===== config.mk =====
export PLATFORM = ihp-sg13g2
export DESIGN_NAME = arrow_input_queue
export DESIGN_NICKNAME = d
export VERILOG_FILES = /design/src/rtl/snake_pkg.sv /design/src/rtl/button_debouncer.sv /design/src/rtl/arrow_input_queue.sv
export SDC_FILE = /design/constraint.sdc
export NUM_CORES = 1
export LEC_CHECK = 0
export BUFFER_PORTS_ARGS = -buffer_cell sg13g2_buf_2
export CAP_MARGIN = 20
export CORE_MARGIN = 35
export CORE_UTILIZATION = 38
export CTS_CLUSTER_SIZE = 8
export DETAILED_ROUTE_END_ITERATION = 7
export HOLD_SLACK_MARGIN = 0.1
export SLEW_MARGIN = 20
export SYNTH_ARGS = -nofsm -noshare
export SYNTH_HDL_FRONTEND = slang
export SYNTH_HIERARCHICAL = 1
export SYNTH_SLANG_ARGS = --single-unit

===== constraint.sdc =====
create_clock -name clk -period 1.55 [get_ports clk]
set_input_delay 0.465 -clock clk [delete_from_list [all_inputs] [get_ports clk]]
set_output_delay 0.465 -clock clk [all_outputs]
set_load 0.1 [all_outputs]

===== src/rtl/snake_pkg.sv =====
// Shared definitions for the snake game: direction encoding, reset heading,
// turn request payload and the reversal helper.
package snake_pkg;

  localparam int unsigned DIR_W   = 2;
  localparam int unsigned SEED_W  = 26;
  localparam int unsigned NUM_BTN = 4;

  typedef enum logic [DIR_W-1:0] {
    DIR_UP    = 2'd0,
    DIR_DOWN  = 2'd1,
    DIR_LEFT  = 2'd2,
    DIR_RIGHT = 2'd3
  } dir_t;

  localparam dir_t RESET_HEADING = DIR_DOWN;

  // Winning press of a cycle after priority selection.
  typedef struct packed {
    logic valid;
    dir_t dir;
  } turn_req_t;

  // Up/down and left/right differ only in bit 0.
  function automatic dir_t dir_opposite(input dir_t d);
    return dir_t'(d ^ DIR_W'(1));
  endfunction

endpackage


===== src/rtl/button_debouncer.sv =====
// Conditions one raw button: 2-FF synchroniser, polarity normalisation,
// stable-count debounce and a single-cycle press pulse on a 0->1 level change.
// Ports:
//   clk, reset : clock, asynchronous active-low reset
//   raw        : raw button, asynchronous to clk
//   level      : debounced pressed state (active-high)
//   press      : 1-cycle pulse when level rises
module button_debouncer #(
  parameter int unsigned DEBOUNCE_CYCLES = 200_000,
  parameter logic        ACTIVE_LOW      = 1'b0
) (
  input  logic clk,
  input  logic reset,
  input  logic raw,
  output logic level,
  output logic press
);

  localparam int unsigned CNT_W = (DEBOUNCE_CYCLES > 1) ? $clog2(DEBOUNCE_CYCLES) : 1;
  localparam logic [CNT_W-1:0] CNT_MAX = CNT_W'(DEBOUNCE_CYCLES - 1);

  logic             sync1;
  logic             sync2;
  logic [CNT_W-1:0] cnt;
  logic             pressed_c;

  assign pressed_c = sync2 ^ ACTIVE_LOW;

  // Synchroniser resets to the idle raw level so reset never looks like a press.
  always_ff @(posedge clk or negedge reset) begin
    if (!reset) begin
      sync1 <= ACTIVE_LOW;
      sync2 <= ACTIVE_LOW;
      cnt   <= '0;
      level <= 1'b0;
      press <= 1'b0;
    end else begin
      sync1 <= raw;
      sync2 <= sync1;
      press <= 1'b0;
      if (pressed_c != level) begin
        if (cnt == CNT_MAX) begin
          level <= pressed_c;
          press <= pressed_c;
          cnt   <= '0;
        end else begin
          cnt <= cnt + CNT_W'(1);
        end
      end else begin
        cnt <= '0;
      end
    end
  end

endmodule


===== src/rtl/arrow_input_queue.sv =====
// Arrow-button front end for the snake core: debounces four buttons, picks one
// press per cycle, rejects same-direction and reversal turns, queues legal
// turns for the game tick and mixes press timing into an apple-placement seed.
// Ports:
//   clk, reset           : clock, asynchronous active-low reset
//   arrow_up/down/left/right : raw buttons
//   dir, dir_valid       : queue head (or current heading when empty), queue non-empty
//   dir_ready            : game tick consumes the head
//   overflow             : 1-cycle pulse when a legal turn is dropped on a full queue
//   seed                 : entropy word
//   btn_level            : debounced pressed state {right, left, down, up}
module arrow_input_queue
  import snake_pkg::*;
#(
  parameter int unsigned          DEBOUNCE_CYCLES = 200_000,
  parameter int unsigned          QUEUE_DEPTH     = 2,
  parameter logic [NUM_BTN-1:0]   ACTIVE_LOW_MASK = 4'b0011
) (
  input  logic               clk,
  input  logic               reset,
  input  logic               arrow_up,
  input  logic               arrow_down,
  input  logic               arrow_left,
  input  logic               arrow_right,
  output logic [DIR_W-1:0]   dir,
  output logic               dir_valid,
  input  logic               dir_ready,
  output logic               overflow,
  output logic [SEED_W-1:0]  seed,
  output logic [NUM_BTN-1:0] btn_level
);

  localparam int unsigned PTR_W = (QUEUE_DEPTH > 1) ? $clog2(QUEUE_DEPTH) : 1;
  localparam int unsigned CNT_W = $clog2(QUEUE_DEPTH + 1);

  logic [NUM_BTN-1:0] raw;
  logic [NUM_BTN-1:0] press;
  turn_req_t          req_c;

  dir_t              mem   [QUEUE_DEPTH];
  dir_t              mem_n [QUEUE_DEPTH];
  logic [PTR_W-1:0]  rd_ptr, rd_ptr_n;
  logic [PTR_W-1:0]  wr_ptr, wr_ptr_n;
  logic [PTR_W-1:0]  tail_ptr_c;
  logic [CNT_W-1:0]  count, count_n;
  dir_t              heading, heading_n;
  dir_t              ref_c;
  dir_t              dir_n;
  logic              legal_c, pop_c, push_c, ovf_c;
  logic [SEED_W-1:0] ctr;
  logic [SEED_W-1:0] mixed_c, seed_n;

  function automatic logic [PTR_W-1:0] ptr_inc(input logic [PTR_W-1:0] p);
    return (p == PTR_W'(QUEUE_DEPTH - 1)) ? '0 : p + PTR_W'(1);
  endfunction

  assign raw = {arrow_right, arrow_left, arrow_down, arrow_up};

  // One conditioner per button.
  for (genvar g = 0; g < NUM_BTN; g++) begin : g_btn
    button_debouncer #(
      .DEBOUNCE_CYCLES (DEBOUNCE_CYCLES),
      .ACTIVE_LOW      (ACTIVE_LOW_MASK[g])
    ) u_deb (
      .clk   (clk),
      .reset (reset),
      .raw   (raw[g]),
      .level (btn_level[g]),
      .press (press[g])
    );
  end

  // Priority select: lowest index (up) wins, others are discarded.
  always_comb begin
    req_c = '{valid: 1'b0, dir: DIR_UP};
    for (int i = int'(NUM_BTN) - 1; i >= 0; i--) begin
      if (press[i]) begin
        req_c.valid = 1'b1;
        req_c.dir   = dir_t'(DIR_W'(i));
      end
    end
  end

  assign tail_ptr_c = (wr_ptr == '0) ? PTR_W'(QUEUE_DEPTH - 1) : wr_ptr - PTR_W'(1);

  // Turn filter, FIFO next state and seed mixing.
  always_comb begin
    mem_n     = mem;
    rd_ptr_n  = rd_ptr;
    wr_ptr_n  = wr_ptr;
    heading_n = heading;
    seed_n    = seed;
    mixed_c   = seed ^ ctr;

    pop_c   = (count != '0) && dir_ready;
    // Filter against the newest pending turn so queued double-taps chain correctly.
    ref_c   = (count != '0) ? mem[tail_ptr_c] : heading;
    legal_c = req_c.valid && (req_c.dir != ref_c) && (req_c.dir != dir_opposite(ref_c));
    // A same-cycle pop frees the slot before the push.
    push_c  = legal_c && ((count != CNT_W'(QUEUE_DEPTH)) || pop_c);
    ovf_c   = legal_c && !push_c;

    if (pop_c) begin
      heading_n = mem[rd_ptr];
      rd_ptr_n  = ptr_inc(rd_ptr);
    end
    if (push_c) begin
      mem_n[wr_ptr] = req_c.dir;
      wr_ptr_n      = ptr_inc(wr_ptr);
    end
    count_n = count + CNT_W'(push_c) - CNT_W'(pop_c);
    dir_n   = (count_n != '0) ? mem_n[rd_ptr_n] : heading_n;

    // Every press, legal or not, contributes timing entropy; zero is not a usable seed.
    if (|press) begin
      seed_n = (mixed_c == '0) ? SEED_W'(1) : mixed_c;
    end
  end

  always_ff @(posedge clk or negedge reset) begin
    if (!reset) begin
      for (int i = 0; i < QUEUE_DEPTH; i++) begin
        mem[i] <= DIR_UP;
      end
      rd_ptr    <= '0;
      wr_ptr    <= '0;
      count     <= '0;
      heading   <= RESET_HEADING;
      dir       <= RESET_HEADING;
      dir_valid <= 1'b0;
      overflow  <= 1'b0;
      seed      <= SEED_W'(1);
      ctr       <= '0;
    end else begin
      mem       <= mem_n;
      rd_ptr    <= rd_ptr_n;
      wr_ptr    <= wr_ptr_n;
      count     <= count_n;
      heading   <= heading_n;
      dir       <= dir_n;
      dir_valid <= (count_n != '0);
      overflow  <= ovf_c;
      seed      <= seed_n;
      ctr       <= ctr + SEED_W'(1);
    end
  end

endmodule

# ---- Word-level counts from Yosys, hierarchy flattened
# Cells that the tools add are included.
# Widths: inputs -> output; s select.
dict set report totals {
  reg_bits 154
  out_inout_bits 34
  word_cells 122
}
dict set report op_classes {
  add_sub_neg 10
  order_cmp 5
  eq_ne 11
  n_mux 41
  bitwise_logic 8
  reduce_logical 16
}
# cell count
set ops {}
lappend ops {{$mux 18} 8}
lappend ops {{$add 18x1->18 const B} 4}
lappend ops {{$eq 18x18->1 const B} 4}
lappend ops {{$add 26x1->26 const B} 1}
lappend ops {{$logic_not 26->1} 1}
lappend ops {{$mux 2} 13}
lappend ops {{$mux 26} 1}
lappend ops {{$xor 26x26->26} 1}
lappend ops {{$mux 1} 12}
lappend ops {{$mux 3} 4}
lappend ops {{$ge 2x2->1 const B} 4}
lappend ops {{$not 1->2} 4}
lappend ops {{$reduce_and 2->1} 4}
lappend ops {{$logic_and 1x1->1} 6}
lappend ops {{$bwmux 4} 1}
lappend ops {{$mux 4} 1}
lappend ops {{$ne 1x1->1} 4}
lappend ops {{$ne 2x2->1} 2}
lappend ops {{$reduce_bool 2->1} 2}
lappend ops {{$reduce_or 4->1} 1}
lappend ops {{$not 1->1} 3}
lappend ops {{$add 1x1->1 const B} 2}
lappend ops {{$add 2x1->2} 1}
lappend ops {{$demux 2 s1} 1}
lappend ops {{6 further kinds} 6}

# ---- Longest topological paths before layout
# Gate-level depths: netlist of the first run.
dict set report logic_depth {
  word_depth 16
  mapped_depth 7
}

# ---- Modules after synthesis
# Netlist of the first run, hierarchy kept.
# module instances cells_each area_per_inst_um2
set by_module_without_submodules {}
lappend by_module_without_submodules {arrow_input_queue 1 281 5659.1}
lappend by_module_without_submodules {{button_debouncer at g_btn[2].u_deb ...} 2 105 1986.8}
lappend by_module_without_submodules {{button_debouncer at g_btn[0].u_deb ...} 2 102 1890.6}

# ---- Least setup slack after synthesis of the first run
# No wires, ideal clock.
dict set report synth_timing {
  path_type {reg2reg}
  start {reg ctr[1]}
  end {reg ctr[25]}
  setup_ps 123
  t_arrival_ps 1293
  t_required_ps 1427
  slack_ps 134
  stages_incl_launch_ff 7
  path_buffers 0
  cell_sequence {dfrbpq_1 -> and4_2 -> nand3_1 -> nor4_2 -> and4_2 -> nand4_1 -> xnor2_1}
}
dict set report synth_via {
  elab_chain_cells 1
}
# item line_no
set synth_lines {}
lappend synth_lines {{from (decl)} arrow_input_queue.sv:50} ;# logic [SEED_W-1:0] ctr;
lappend synth_lines {{from (signal assigned)} arrow_input_queue.sv:144} ;# ctr <= ctr + SEED_W'(1);
lappend synth_lines {{$add 26x1->26} arrow_input_queue.sv:144}
# No other way between the ends.
# A chain may end at the register's enable or synchronous reset.

# ---- Worst setup path in the final report of the first run
dict set report layout_timing {
  start {reg ctr[2]}
  end {reg ctr[25]}
}
# The elaborated chain is that of the path after synthesis.

==> impl_table.tex, run 1 <==
\begin{tabular}{lr}
\hline
Metric & Value \\
\hline
\multicolumn{2}{l}{\textbf{Setup path}} \\
Kind of start point of the critical path & flip-flop \\
Origin of the worst setup path & ctr[2] \\
R2R Path Start & ctr[2] \\
Critical Path Slowest Stage Cell & sg13g2\_and4\_2 \\
WP data required & 1.79 ns \\
Data arrival time at the worst-slack endpoint & 1.65 ns \\
Cells along the critical path & and4\_2 -> nand3\_1 -> nor4\_2 -> and4\_2 -> nand4\_1 -> xnor2\_1 \\
CP most frequent cell & sg13g2\_and4\_2 \\
Largest stage delay on the critical path & 0.25 ns \\
Maximum fanout along the worst path & 5 \\
CP Capture Type & flip-flop \\
Type of the worst setup path & reg -> reg \\
\multicolumn{2}{l}{\textbf{Routing}} \\
Count of unresolved DRC violations after routing & 0 \\
Vias & 5035 \\
Via count normalized by instance count & 6.02 \\
Post-DR wirelength/cell & 24.4 µm \\
Detail Route Antenna Nets & 0 \\
Iteration-0 DRC Markers & 225 \\
Routed wire length & 20.4 mm \\
Number of detailed-route iterations in the first pass & 4 \\
\multicolumn{2}{l}{\textbf{STA}} \\
F\_max & 0.711 GHz \\
Unrepaired setup endpoints after global routing & false \\
Hold Fails Final Rpt & 0 \\
Worst slew slack as a fraction of its limit & 84.7\% \\
Worst-Margin Slew & 0.383 ns \\
Count of pins over their slew limit & 0 \\
Max-fanout violation count & 1 \\
Final critical delay including setup and external delays & 1.41 ns \\
Setup TNS & 0 ns \\
Final setup violation count & 0 \\
Post-route fraction of the period consumed by the critical path & 90.7\% \\
Maximum clock skew at final layout & 0.0114 ns \\
\multicolumn{2}{l}{\textbf{Final layout}} \\
Final cell utilization of the core & 46.0\% \\
Net count of the finished layout & 840 \\
Number of fillers in the final layout & 1968 \\
Antenna diodes & 0 \\
Most common cell after layout, fill and taps aside & sg13g2\_dfrbpq\_1 \\
Leading cell types in the layout, fill and taps excluded & 153 x sg13g2\_dfrbpq\_1, 108 x sg13g2\_xnor2\_1, 82 x sg13g2\_nor2\_1 \\
Fraction of layout cells with a size suffix above 1 & 14.1\% \\
Synthesis-to-layout area growth & 16.7\% \\
\multicolumn{2}{l}{\textbf{Clocking}} \\
Number of buffers inserted by hold repair at cts & 0 \\
Clock slew at the register clock pins of the worst setup and hold paths & 0.03 ns \\
Clock Sinks & 154 \\
Root Driver & sg13g2\_buf\_8 \\
Clock latency of the later-clocked register in the worst-skew pair & 0.37 ns \\
Number of H-tree levels & 5 \\
Deepest clock path buffer count & 3 \\
Clock tree from TritonCTS & built \\
TritonCTS Buffers & 49 \\
\multicolumn{2}{l}{\textbf{Die}} \\
Num rows & 48 \\
Die area & 66500 µm² \\
Number of I/O pins & 41 \\
Die width & 258 µm \\
Well-tap cell count & 0 \\
Core area & 34100 µm² \\
Chip height & 258 µm \\
Starting utilization of the core area & 39.4\% \\
\multicolumn{2}{l}{\textbf{Synth}} \\
Yosys top cell by area & sg13g2\_dfrbpq\_1 \\
Top post-synthesis cells by area & sg13g2\_dfrbpq\_1 56\%, sg13g2\_xnor2\_1 12\%, sg13g2\_nor2\_1 4.4\%, sg13g2\_xor2\_1 3.8\%, sg13g2\_nand2\_1 3.1\% \\
Area share of the leading cell type in the synthesized netlist & 56.2\% \\
Top flip-flop cell by instance count after synthesis & sg13g2\_dfrbpq\_1 \\
Warnings from Yosys & 7 \\
Mapped Nets & 702 \\
Instance count of the mapped netlist & 695 \\
Fraction of the yosys area taken by sequential cells & 56.2\% \\
Yosys reg bits & 154 \\
Synth Cell Area & 13400 µm² \\
Mapped Avg Cell Area & 19.3 µm² \\
Count of cell types in the netlist & 33 \\
\multicolumn{2}{l}{\textbf{GRT}} \\
Maximum number of pins on one net before global-route repair & 17 \\
Global-route wire length before repair & 33.3 mm \\
Number of global-route vias before repair & 5376 \\
GRT Overall Usage & 4.21\% \\
Remaining global-route overflow & 0 \\
Initial antenna violation count & 0 \\
\multicolumn{2}{l}{\textbf{Flow run}} \\
Maximum Capacitance Violations & 0 \\
\multicolumn{2}{l}{\textbf{Placement}} \\
Final weighted congestion in routability-driven placement & 0.486 \\
Buffers added on ports & 40 \\
Final HPWL DP & 14.9 mm \\
\multicolumn{2}{l}{\textbf{Run status}} \\
Outcome & complete, but fails checks \\
Failing checks & max-fanout violations \\
\multicolumn{2}{l}{\textbf{Pwr}} \\
Power per unit of standard cell area & 665 nW/µm² \\
Leakage & 1240 nW \\
Worst IR Drop VDD & 15300 µV \\
Tot Pwr & 10.4 mW \\
\multicolumn{2}{l}{\textbf{Worst hold path}} \\
Class of the tightest hold or removal check & in -> reg \\
Hold path start & arrow\_right \\
\hline
\end{tabular}
==> metal layers <==
metal | track usage, % | wire length, µm | vias up
Metal5 | 0 | 0 | -
Metal4 | 0.0647 | 254 | 0
Metal3 | 7.04 | 9280 | 34
Metal2 | 10.0 | 10900 | 2221
Metal1 | - | - | 2780
==> registers in the layout, indices dropped and copies added (netlist names) <==
signal,count
ctr,26
g_btn.u_deb/level,4
dir_valid,1
overflow,1
dir,2
count,2
mem,4
seed,26
rd_ptr,1
heading,2
g_btn.u_deb/press,4
g_btn.u_deb/sync1,4
g_btn.u_deb/cnt,72
g_btn.u_deb/sync2,2
wr_ptr,1
g_btn.u_deb/pressed_c,2
==> cells by family (layout without fill, tap and decap cells) <==
family | count (synthesis) | in the layout | synth area share, %
buffers and inverters | 48 | 190 | 2.33
XOR/XNOR | 143 | 143 | 15.5
multiplexers | 15 | 15 | 2.03
AND/OR/NAND/NOR | 292 | 292 | 20.7
AO/OA/AOI/OAI | 43 | 43 | 3.25
flip-flops | 154 | 154 | 56.2
==> worst paths after layout <==
path / slack [ns] / end / cells after the start
worst max-delay path: 0.14 / ctr[25] / 6
worst min-delay path: 0.18 / g_btn[3].u_deb/sync1 / 1
worst max register to register: 0.14 / ctr[25] / 6
worst min register to register: 0.19 / g_btn[2].u_deb/pressed_c / 0
max in group asynchronous: 0.72 / g_btn[2].u_deb/cnt[16] / 3
min in group asynchronous: 0.50 / g_btn[3].u_deb/cnt[14] / 2
==> through the flow <==
| step | cell area, µm² | instances | hold WS, ns | worst slack [ns] |
|---|---|---|---|---|
| final | 15600 | 837 | 0.180 | 0.144 |
| after global routing | 15600 | 837 | 0.126 | 0.0340 |
| after CTS | 15600 | 836 | 0.163 | 0.0726 |
| after detailed placement | 14100 | 781 | 0.184 | 0.0869 |
| after global placement | 14100 | 781 | 0.184 | 0.141 |
| after floorplan | 13400 | 695 | 0.184 | 0.134 |
==> final cells by class <==
type / instances / area (µm²) / area share, %
clock buffer: 49 / 1500 / 9.61
clock inverter: 6 / 32.7 / 0.209
inverter: 34 / 185 / 1.18
multi-input combinational: 493 / 5560 / 35.5
sequential: 154 / 7550 / 48.2
timing repair buffer: 101 / 824 / 5.26
==> synth_stat cells, types with 5 or more instances <==
master / instances
sg13g2_a21oi_1: 18
sg13g2_nand2_1: 58
sg13g2_nor2_1: 82
sg13g2_buf_1: 9
sg13g2_and4_1: 5
sg13g2_or2_1: 5
sg13g2_and2_1: 8
sg13g2_nand3_1: 25
sg13g2_dfrbpq_1: 154
sg13g2_nor4_2: 11
sg13g2_nor4_1: 19
sg13g2_o21ai_1: 15
sg13g2_mux2_1: 15
sg13g2_nand4_1: 28
sg13g2_inv_1: 34
sg13g2_nor3_1: 19
sg13g2_or3_1: 8
sg13g2_xnor2_1: 108
sg13g2_xor2_1: 35
==> critical path, delay by kind of cell (launching register included) <==
kind / cells / cell delay, ns
DFF: 1 / 0.22
and+or+nand+nor: 5 / 0.96
xor gates and xnor gates: 1 / 0.11
==> timing repair <==
| action | in CTS | in global routing |
|---|---|---|
| endpoints found under the setup margin | 0 | 2 |
| resized for setup | 0 | 1 |
| setup buffers | 0 | 1 |
==> where the power goes <==
group          internal, mW  switching (mW)
Sequential             5.51          0.0693
Combinational         0.151           0.272
Clock                  3.07            1.33
Total                  8.73            1.67
Note: power is estimated with default switching activity, not from simulation.
==> run 2: changes to the inputs <==
ABC_AREA = 1   (was unset)
==> run 2 against run 1 <==
Net effect: the flow finishes with violations (max-fanout violations, negative setup slack); cell area fell by 4.2%; synthesized cell count decreased by 1.4%; die area fell by 5.3%; cell count rose by 2.3%.
==> impl_table.tex, run 2 <==
\begin{tabular}{lr}
\hline
Metric & Value \\
\hline
\multicolumn{2}{l}{\textbf{Die}} \\
Num rows & 47 (was 48) \\
Die area & 63000 µm² (was 66500 µm²) \\
Well-tap cell count & 0 (unchanged) \\
Starting utilization of the core area & 38.8\% (was 39.4\%) \\
Chip height & 251 µm (was 258 µm) \\
Number of I/O pins & 41 (unchanged) \\
Core area & 32100 µm² (was 34100 µm²) \\
Die width & 251 µm (was 258 µm) \\
\multicolumn{2}{l}{\textbf{Pwr}} \\
Sw frac & 17.4\% (was 16.1\%) \\
Clock power frac & 40.2\% (was 42.3\%) \\
Worst IR Drop VDD & 11100 µV (was 15300 µV) \\
Tot Pwr & 10.9 mW (was 10.4 mW) \\
Sequential fraction of design power & 52.3\% (was 53.6\%) \\
Leakage & 1160 nW (was 1240 nW) \\
Switching component of the power & 1.90 mW (was 1.67 mW) \\
Combinational power share & 7.4\% (was 4.1\%) \\
Power per unit of standard cell area & 727 nW/µm² (was 665 nW/µm²) \\
Cell internal pwr & 9.00 mW (was 8.73 mW) \\
\multicolumn{2}{l}{\textbf{Clocking}} \\
Clock Sinks & 154 (unchanged) \\
Clock slew at the register clock pins of the worst setup and hold paths & 0.02 ns (was 0.03 ns) \\
TritonCTS Buffers & 49 (unchanged) \\
Clock latency of the later-clocked register in the worst-skew pair & 0.37 ns (about the same) \\
Root Driver & sg13g2\_buf\_8 (unchanged) \\
Number of H-tree levels & 5 (unchanged) \\
Deepest clock path buffer count & 3 (unchanged) \\
Number of buffers inserted by hold repair at cts & 0 (unchanged) \\
Clock tree from TritonCTS & built (unchanged) \\
\multicolumn{2}{l}{\textbf{Synth}} \\
Count of cell types in the netlist & 21 (was 33) \\
Warnings from Yosys & 7 (unchanged) \\
Instance count of the mapped netlist & 685 (was 695) \\
Top post-synthesis cells by area & sg13g2\_dfrbpq\_1 61\%, sg13g2\_nor2\_1 6.1\%, sg13g2\_nor3\_1 5.3\%, sg13g2\_xor2\_1 4.7\%, sg13g2\_inv\_1 4.2\% (was sg13g2\_dfrbpq\_1 56\%, sg13g2\_xnor2\_1 12\%, sg13g2\_nor2\_1 4.4\%, sg13g2\_xor2\_1 3.8\%, sg13g2\_nand2\_1 3.1\%) \\
Most frequently used cell type in the post-synthesis netlist & sg13g2\_dfrbpq\_1 (unchanged) \\
Synth Cell Area & 12400 µm² (was 13400 µm²) \\
Leading cell types by count after synthesis & 154 x sg13g2\_dfrbpq\_1, 104 x sg13g2\_nor2\_1, 97 x sg13g2\_inv\_1 (was 154 x sg13g2\_dfrbpq\_1, 108 x sg13g2\_xnor2\_1, 82 x sg13g2\_nor2\_1) \\
Fraction of the yosys area taken by sequential cells & 60.7\% (was 56.2\%) \\
Top flip-flop cell by instance count after synthesis & sg13g2\_dfrbpq\_1 (unchanged) \\
Mapped Avg Cell Area & 18.2 µm² (was 19.3 µm²) \\
Mapped Nets & 692 (was 702) \\
Area share of the leading cell type in the synthesized netlist & 60.7\% (was 56.2\%) \\
Yosys top cell by area & sg13g2\_dfrbpq\_1 (unchanged) \\
Yosys reg bits & 154 (unchanged) \\
\multicolumn{2}{l}{\textbf{Routing}} \\
Via count normalized by instance count & 5.60 (was 6.02) \\
Iteration-0 DRC Markers & 162 (was 225) \\
Post-DR wirelength/cell & 21.6 µm (was 24.4 µm) \\
Number of detailed-route iterations in the first pass & 4 (unchanged) \\
Count of unresolved DRC violations after routing & 0 (unchanged) \\
Vias & 4790 (was 5035) \\
Routed wire length & 18.5 mm (was 20.4 mm) \\
Detail Route Antenna Nets & 0 (unchanged) \\
\multicolumn{2}{l}{\textbf{Run status}} \\
Failing checks & max-fanout violations, negative setup slack (was max-fanout violations) \\
Outcome & complete, but fails checks (unchanged) \\
\multicolumn{2}{l}{\textbf{Setup path}} \\
Cells along the critical path & nand3\_1 -> nor3\_2 -> nand4\_1 -> nor3\_2 -> nand4\_1 -> nor3\_2 -> nand4\_1 -> buf\_2 -> nor3\_2 -> nand3\_1 -> nand2\_1 -> nand2\_1 (was and4\_2 -> nand3\_1 -> nor4\_2 -> and4\_2 -> nand4\_1 -> xnor2\_1) \\
Kind of start point of the critical path & flip-flop (unchanged) \\
Maximum fanout along the worst path & 4 (was 5) \\
CP most frequent cell & sg13g2\_nor3\_2 (was sg13g2\_and4\_2) \\
Critical Path Slowest Stage Cell & sg13g2\_dfrbpq\_2 (was sg13g2\_and4\_2) \\
WP data required & 1.80 ns (was 1.79 ns) \\
Data arrival time at the worst-slack endpoint & 1.85 ns (was 1.65 ns) \\
Largest stage delay on the critical path & 0.18 ns (was 0.25 ns) \\
Type of the worst setup path & reg -> reg (unchanged) \\
CP Capture Type & flip-flop (unchanged) \\
\multicolumn{2}{l}{\textbf{Final layout}} \\
Synthesis-to-layout area growth & 20.5\% (was 16.7\%) \\
Most common cell after layout, fill and taps aside & sg13g2\_dfrbpq\_1 (unchanged) \\
Leading registers by flop count & g\_btn.u\_deb/cnt (72), ctr (26), seed (26) (unchanged) \\
Final instance area & 15000 µm² (was 15600 µm²) \\
Flip-flop count of the largest register, all copies and words added & 72 (unchanged) \\
Fraction of layout cells with a size suffix above 1 & 16.6\% (was 14.1\%) \\
Antenna diodes & 0 (unchanged) \\
Net count of the finished layout & 859 (was 840) \\
Register with the highest flop count & g\_btn.u\_deb/cnt (unchanged) \\
Leading cell types in the layout, fill and taps excluded & 151 x sg13g2\_dfrbpq\_1, 103 x sg13g2\_inv\_1, 101 x sg13g2\_nor2\_1 (was 153 x sg13g2\_dfrbpq\_1, 108 x sg13g2\_xnor2\_1, 82 x sg13g2\_nor2\_1) \\
\multicolumn{2}{l}{\textbf{STA}} \\
Max-fanout violation count & 1 (unchanged) \\
Min Hold Slack & 0.189 ns (was 0.180 ns) \\
Worst Setup Slack, final & -0.0469 ns (was 0.144 ns) \\
Worst-Margin Slew & 0.340 ns (was 0.383 ns) \\
F\_max & 0.626 GHz (was 0.711 GHz) \\
Hold Fails Final Rpt & 0 (unchanged) \\
Setup TNS & -0.163 ns (was 0 ns) \\
Maximum clock skew at final layout & 0.00721 ns (was 0.0114 ns) \\
Count of pins over their slew limit & 0 (unchanged) \\
Worst slew slack as a fraction of its limit & 86.4\% (was 84.7\%) \\
Post-route fraction of the period consumed by the critical path & 103\% (was 90.7\%) \\
Unrepaired setup endpoints after global routing & true (was false) \\
Final critical delay including setup and external delays & 1.60 ns (was 1.41 ns) \\
Final setup violation count & 5 (was 0) \\
\multicolumn{2}{l}{\textbf{Placement}} \\
Cell Area, Placed & 13400 µm² (was 14100 µm²) \\
Final HPWL DP & 13.7 mm (was 14.9 mm) \\
Buffers added on ports & 40 (unchanged) \\
Setup WS pre-CTS & -0.0848 ns (was 0.0869 ns) \\
Final weighted congestion in routability-driven placement & 0.494 (was 0.486) \\
\multicolumn{2}{l}{\textbf{GRT}} \\
Initial antenna violation count & 0 (unchanged) \\
Number of global-route vias before repair & 4906 (was 5376) \\
GRT Overall Usage & 3.96\% (was 4.21\%) \\
Maximum number of pins on one net before global-route repair & 17 (unchanged) \\
Global-route wire length before repair & 29.6 mm (was 33.3 mm) \\
Remaining global-route overflow & 0 (unchanged) \\
\multicolumn{2}{l}{\textbf{Flow run}} \\
Maximum Capacitance Violations & 0 (unchanged) \\
\multicolumn{2}{l}{\textbf{Worst hold path}} \\
Class of the tightest hold or removal check & in -> reg (unchanged) \\
\hline
\end{tabular}
-- run 2: stage by stage --
stage | instances | util (%)
after global placement | 796 | 41.7
final | 856 | 46.7
after floorplan | 685 | -
after global routing | 856 | 46.7
after detailed placement | 796 | 41.7
after CTS | 852 | 46.5
-- run 2: cells by family (layout without fill, tap and decap cells) --
logic type / after synthesis / in the layout / share of synthesized area [%]
buffers and inverters: 104 / 275 / 4.65
AO/OA/AOI/OAI: 32 / 32 / 2.33
AND/OR/NAND/NOR: 320 / 320 / 22.9
XOR/XNOR: 51 / 51 / 5.95
flip-flops: 154 / 154 / 60.7
multiplexers: 24 / 24 / 3.50
-- run 2: power groups by stage --
| stage | clock, mW | sequential, mW | combinational, mW |
|---|---|---|---|
| after floorplan | 0 | 5.82 | 0.462 |
| after global placement | 0 | 5.74 | 0.757 |
| after detailed placement | 0 | 5.74 | 0.772 |
| after CTS | 4.46 | 5.70 | 0.768 |
| after global routing | 4.64 | 5.71 | 0.903 |
| final | 4.38 | 5.70 | 0.812 |
-- run 2: worst max-delay path: cells and delay by family, from the launching register on --
family                 cells  cell delay (ns)
buffers and inverters      1             0.11
flip-flops                 1             0.18
AND/OR/NAND/NOR           11             1.18
-- run 2: cell type report --
cell class | instances | area, µm²
clock buffer | 49 | 1500
timing repair buffer | 123 | 1020
fill | 1836 | 17100
inverter | 97 | 528
clock inverter | 6 | 32.7
sequential | 154 | 7550
multi-input combinational | 427 | 4360
-- run 2: path summary, 6_finish.rpt --
check	from	endpoint	slack, ns	cells after the start
worst max-delay path	ctr[2]	ctr[25]	-0.05	12
worst min-delay path	arrow_left	g_btn[2].u_deb/sync1	0.19	1
worst max register to register	ctr[2]	ctr[25]	-0.05	12
worst min register to register	g_btn[2].u_deb/sync1	g_btn[2].u_deb/pressed_c	0.19	0
max in group asynchronous	reset	seed[23]	0.76	3
min in group asynchronous	reset	g_btn[2].u_deb/cnt[8]	0.38	1
-- run 2: routing by layer --
layer | share of wire [%] | GRT usage [%] | wire [µm] | vias up
Metal4 | 0.55 | 0 | 101 | 0
Metal2 | 56 | 9.57 | 10300 | 2069
Metal5 | 0 | 0 | 0 | -
Metal3 | 44 | 6.55 | 8100 | 18
Metal1 | - | - | - | 2703
-- run 2: what timing repair did --
item | in CTS | in global routing
cloned | 0 | 0
endpoints found under the setup margin | 6 | 15
setup buffers | 1 | 4
gates resized for setup | 2 | 9
pin swaps | 0 | 2
==> run 3: changes to the inputs <==
CORE_MARGIN = 22   (was 35)
REMOVE_ABC_BUFFERS = 1   (was unset)
==> run 3 against run 2 <==
Net effect: the run still ends with max-fanout violations, negative setup slack unresolved; power about the same; clock power about the same; critical path depth down 1; routed wire length decreased by 3.8%; cell count increased by 1.2%; die area shrank 20%; count of clock-buffer cells in the layout stayed put; via count rose by 0.44%.
==> impl_table.tex, run 3 (same netlist as run 2, synthesis figures left out) <==
\begin{tabular}{lr}
\hline
Metric & Value \\
\hline
\multicolumn{2}{l}{\textbf{Run status}} \\
Outcome & complete, but fails checks (unchanged) \\
Failing checks & max-fanout violations, negative setup slack (unchanged) \\
\multicolumn{2}{l}{\textbf{Routing}} \\
Count of unresolved DRC violations after routing & 0 (unchanged) \\
Iteration-0 DRC Markers & 177 (was 162) \\
Post-DR wirelength/cell & 20.5 µm (was 21.6 µm) \\
Via count normalized by instance count & 5.56 (was 5.60) \\
Vias & 4811 (was 4790) \\
Detail Route Antenna Nets & 0 (unchanged) \\
Number of detailed-route iterations in the first pass & 4 (unchanged) \\
Routed wire length & 17.8 mm (was 18.5 mm) \\
\multicolumn{2}{l}{\textbf{Clocking}} \\
Number of H-tree levels & 5 (unchanged) \\
Clock slew at the register clock pins of the worst setup and hold paths & 0.03 ns (was 0.02 ns) \\
Number of buffers inserted by hold repair at cts & 0 (unchanged) \\
Clock Sinks & 154 (unchanged) \\
Root Driver & sg13g2\_buf\_8 (unchanged) \\
Clock tree from TritonCTS & built (unchanged) \\
Clock latency of the later-clocked register in the worst-skew pair & 0.37 ns (about the same) \\
Deepest clock path buffer count & 3 (unchanged) \\
TritonCTS Buffers & 49 (unchanged) \\
\multicolumn{2}{l}{\textbf{Die}} \\
Die area & 50600 µm² (was 63000 µm²) \\
Number of I/O pins & 41 (unchanged) \\
Num rows & 47 (unchanged) \\
Die width & 225 µm (was 251 µm) \\
Chip height & 225 µm (was 251 µm) \\
Core area & 32100 µm² (unchanged) \\
Starting utilization of the core area & 38.8\% (unchanged) \\
Well-tap cell count & 0 (unchanged) \\
\multicolumn{2}{l}{\textbf{STA}} \\
Worst Setup Slack, final & -0.0714 ns (was -0.0469 ns) \\
Worst slew slack as a fraction of its limit & 90.1\% (was 86.4\%) \\
Min Hold Slack & 0.182 ns (was 0.189 ns) \\
Post-route fraction of the period consumed by the critical path & 105\% (was 103\%) \\
Count of pins over their slew limit & 0 (unchanged) \\
Final critical delay including setup and external delays & 1.62 ns (was 1.60 ns) \\
Hold Fails Final Rpt & 0 (unchanged) \\
Setup TNS & -0.197 ns (was -0.163 ns) \\
Final setup violation count & 6 (was 5) \\
Maximum clock skew at final layout & 0.00980 ns (was 0.00721 ns) \\
F\_max & 0.617 GHz (was 0.626 GHz) \\
Unrepaired setup endpoints after global routing & true (unchanged) \\
Max-fanout violation count & 1 (unchanged) \\
Worst-Margin Slew & 0.248 ns (was 0.340 ns) \\
\multicolumn{2}{l}{\textbf{GRT}} \\
Initial antenna violation count & 0 (unchanged) \\
Global-route wire length before repair & 29.5 mm (was 29.6 mm) \\
Maximum number of pins on one net before global-route repair & 17 (unchanged) \\
Number of global-route vias before repair & 5039 (was 4906) \\
Remaining global-route overflow & 0 (unchanged) \\
GRT Overall Usage & 4.88\% (was 3.96\%) \\
\multicolumn{2}{l}{\textbf{Final layout}} \\
Most common cell after layout, fill and taps aside & sg13g2\_dfrbpq\_1 (unchanged) \\
Register with the highest flop count & g\_btn.u\_deb/cnt (unchanged) \\
Number of fillers in the final layout & 1811 (was 1836) \\
Fraction of layout cells with a size suffix above 1 & 16.6\% (about the same) \\
Flip-flop count of the largest register, all copies and words added & 72 (unchanged) \\
Synthesis-to-layout area growth & 21.4\% (was 20.5\%) \\
Leading registers by flop count & g\_btn.u\_deb/cnt (72), ctr (26), seed (26) (unchanged) \\
Final Instance Count excl. Fillers & 866 (was 856) \\
Antenna diodes & 0 (unchanged) \\
Net count of the finished layout & 869 (was 859) \\
Final instance area & 15100 µm² (was 15000 µm²) \\
Leading cell types in the layout, fill and taps excluded & 154 x sg13g2\_dfrbpq\_1, 103 x sg13g2\_inv\_1, 100 x sg13g2\_nor2\_1 (was 151 x sg13g2\_dfrbpq\_1, 103 x sg13g2\_inv\_1, 101 x sg13g2\_nor2\_1) \\
\multicolumn{2}{l}{\textbf{Placement}} \\
Buffers added on ports & 40 (unchanged) \\
Final weighted congestion in routability-driven placement & 0.511 (was 0.494) \\
Cell Area, Placed & 13400 µm² (about the same) \\
Number of placed instances, taps included & 796 (unchanged) \\
Final HPWL DP & 13.0 mm (was 13.7 mm) \\
\multicolumn{2}{l}{\textbf{Setup path}} \\
Register-to-Register Path Depth & 11 (was 12) \\
Critical Path Stages & 11 (was 12) \\
WP data required & 1.80 ns (about the same) \\
Maximum fanout along the worst path & 4 (unchanged) \\
Kind of start point of the critical path & flip-flop (unchanged) \\
CP Capture Type & flip-flop (unchanged) \\
CP most frequent cell & sg13g2\_nor3\_2 (unchanged) \\
Data arrival time at the worst-slack endpoint & 1.87 ns (was 1.85 ns) \\
R2R Path Start & ctr[2] (unchanged) \\
Critical Path Slowest Stage Cell & sg13g2\_dfrbpq\_1 (was sg13g2\_dfrbpq\_2) \\
Worst setup path endpoint & ctr[23] (was ctr[25]) \\
Type of the worst setup path & reg -> reg (unchanged) \\
Origin of the worst setup path & ctr[2] (unchanged) \\
Cells along the critical path & nand3\_1 -> nor3\_2 -> nand4\_1 -> nor3\_2 -> nand4\_1 -> nor3\_2 -> nand4\_1 -> nor3\_2 -> buf\_1 -> buf\_2 -> xor2\_1 (was nand3\_1 -> nor3\_2 -> nand4\_1 -> nor3\_2 -> nand4\_1 -> nor3\_2 -> nand4\_1 -> buf\_2 -> nor3\_2 -> nand3\_1 -> nand2\_1 -> nand2\_1) \\
Worst reg-to-reg setup slack & -0.07 ns (was -0.05 ns) \\
Crit path max-delay family & simple AND/OR/NAND/NOR gates (unchanged) \\
Largest stage delay on the critical path & 0.18 ns (about the same) \\
Buffering stage count on the worst path with inverters included & 2 (was 1) \\
Endpoint of the worst-slack reg-to-reg timing path & ctr[23] (was ctr[25]) \\
\multicolumn{2}{l}{\textbf{Flow run}} \\
Maximum Capacitance Violations & 0 (unchanged) \\
\multicolumn{2}{l}{\textbf{Worst hold path}} \\
Class of the tightest hold or removal check & in -> reg (unchanged) \\
\multicolumn{2}{l}{\textbf{Pwr}} \\
Power per unit of standard cell area & 722 nW/µm² (was 727 nW/µm²) \\
Worst IR Drop VDD & 5600 µV (was 11100 µV) \\
Leakage & 1160 nW (about the same) \\
\hline
\end{tabular}
run 3: worst min-delay path by stage:
stage	start	to	slack (ns)	depth (start not counted)
finish	arrow_right	g_btn[3].u_deb/sync1	0.18	1
global route	arrow_right	g_btn[3].u_deb/sync1	0.15	1
CTS	arrow_right	g_btn[3].u_deb/sync1	0.16	1
detailed placement	g_btn[0].u_deb/sync1	g_btn[0].u_deb/sync2	0.18	0
global placement	g_btn[0].u_deb/sync1	g_btn[0].u_deb/sync2	0.19	0
floorplan	g_btn[0].u_deb/sync1	g_btn[0].u_deb/sync2	0.18	0
run 3: timing repair:
action                     CTS  global route
gates resized for setup      6            12
pin swaps                    0             3
setup buffers               13             7
setup endpoints to repair    7            18
run 3: layout make-up:
type                            instances  area [µm²]  share of cell area (%)
Multi-Input combinational cell        427        4370                    29.0
Timing Repair Buffer                  133        1110                    7.38
Inverter                               97         528                    3.50
Sequential cell                       154        7540                    50.0
Clock inverter                          6        32.7                   0.216
Clock buffer                           49        1500                    9.96
run 3: worst register-to-register path, stage by stage (launching register included):
cell and delay, ns:
sg13g2_dfrbpq_1 0.18, sg13g2_nand3_1 0.12, sg13g2_nor3_2 0.10, sg13g2_nand4_1 0.16
sg13g2_nor3_2 0.11, sg13g2_nand4_1 0.15, sg13g2_nor3_2 0.11, sg13g2_nand4_1 0.17
sg13g2_nor3_2 0.15, sg13g2_buf_1 0.10, sg13g2_buf_2 0.08, sg13g2_xor2_1 0.09
run 3: per-layer routing:
layer   wire, µm  part of all wire (%)  vias up  track usage [%]
Metal5         0                     0        -                0
Metal4        98                  0.55        0                0
Metal3      7980                    45       27             8.17
Metal2      9710                    55     2072             11.7
Metal1         -                     -     2712                -
run 3: through the flow:
step                      utilization (%)  power [mW]  setup slack [ns]
after CTS                            46.8        10.9           -0.0957
after global placement               41.7        6.51           -0.0434
after floorplan                         -        6.28            -0.418
after global routing                 47.1        11.3            -0.257
final                                47.1        10.9           -0.0714
after detailed placement             41.7        6.51           -0.0985
run 3: power by group:
part	switching, mW	internal, mW
Combinational	0.512	0.317
Clock	1.32	3.07
Sequential	0.0537	5.63
Total	1.89	9.02
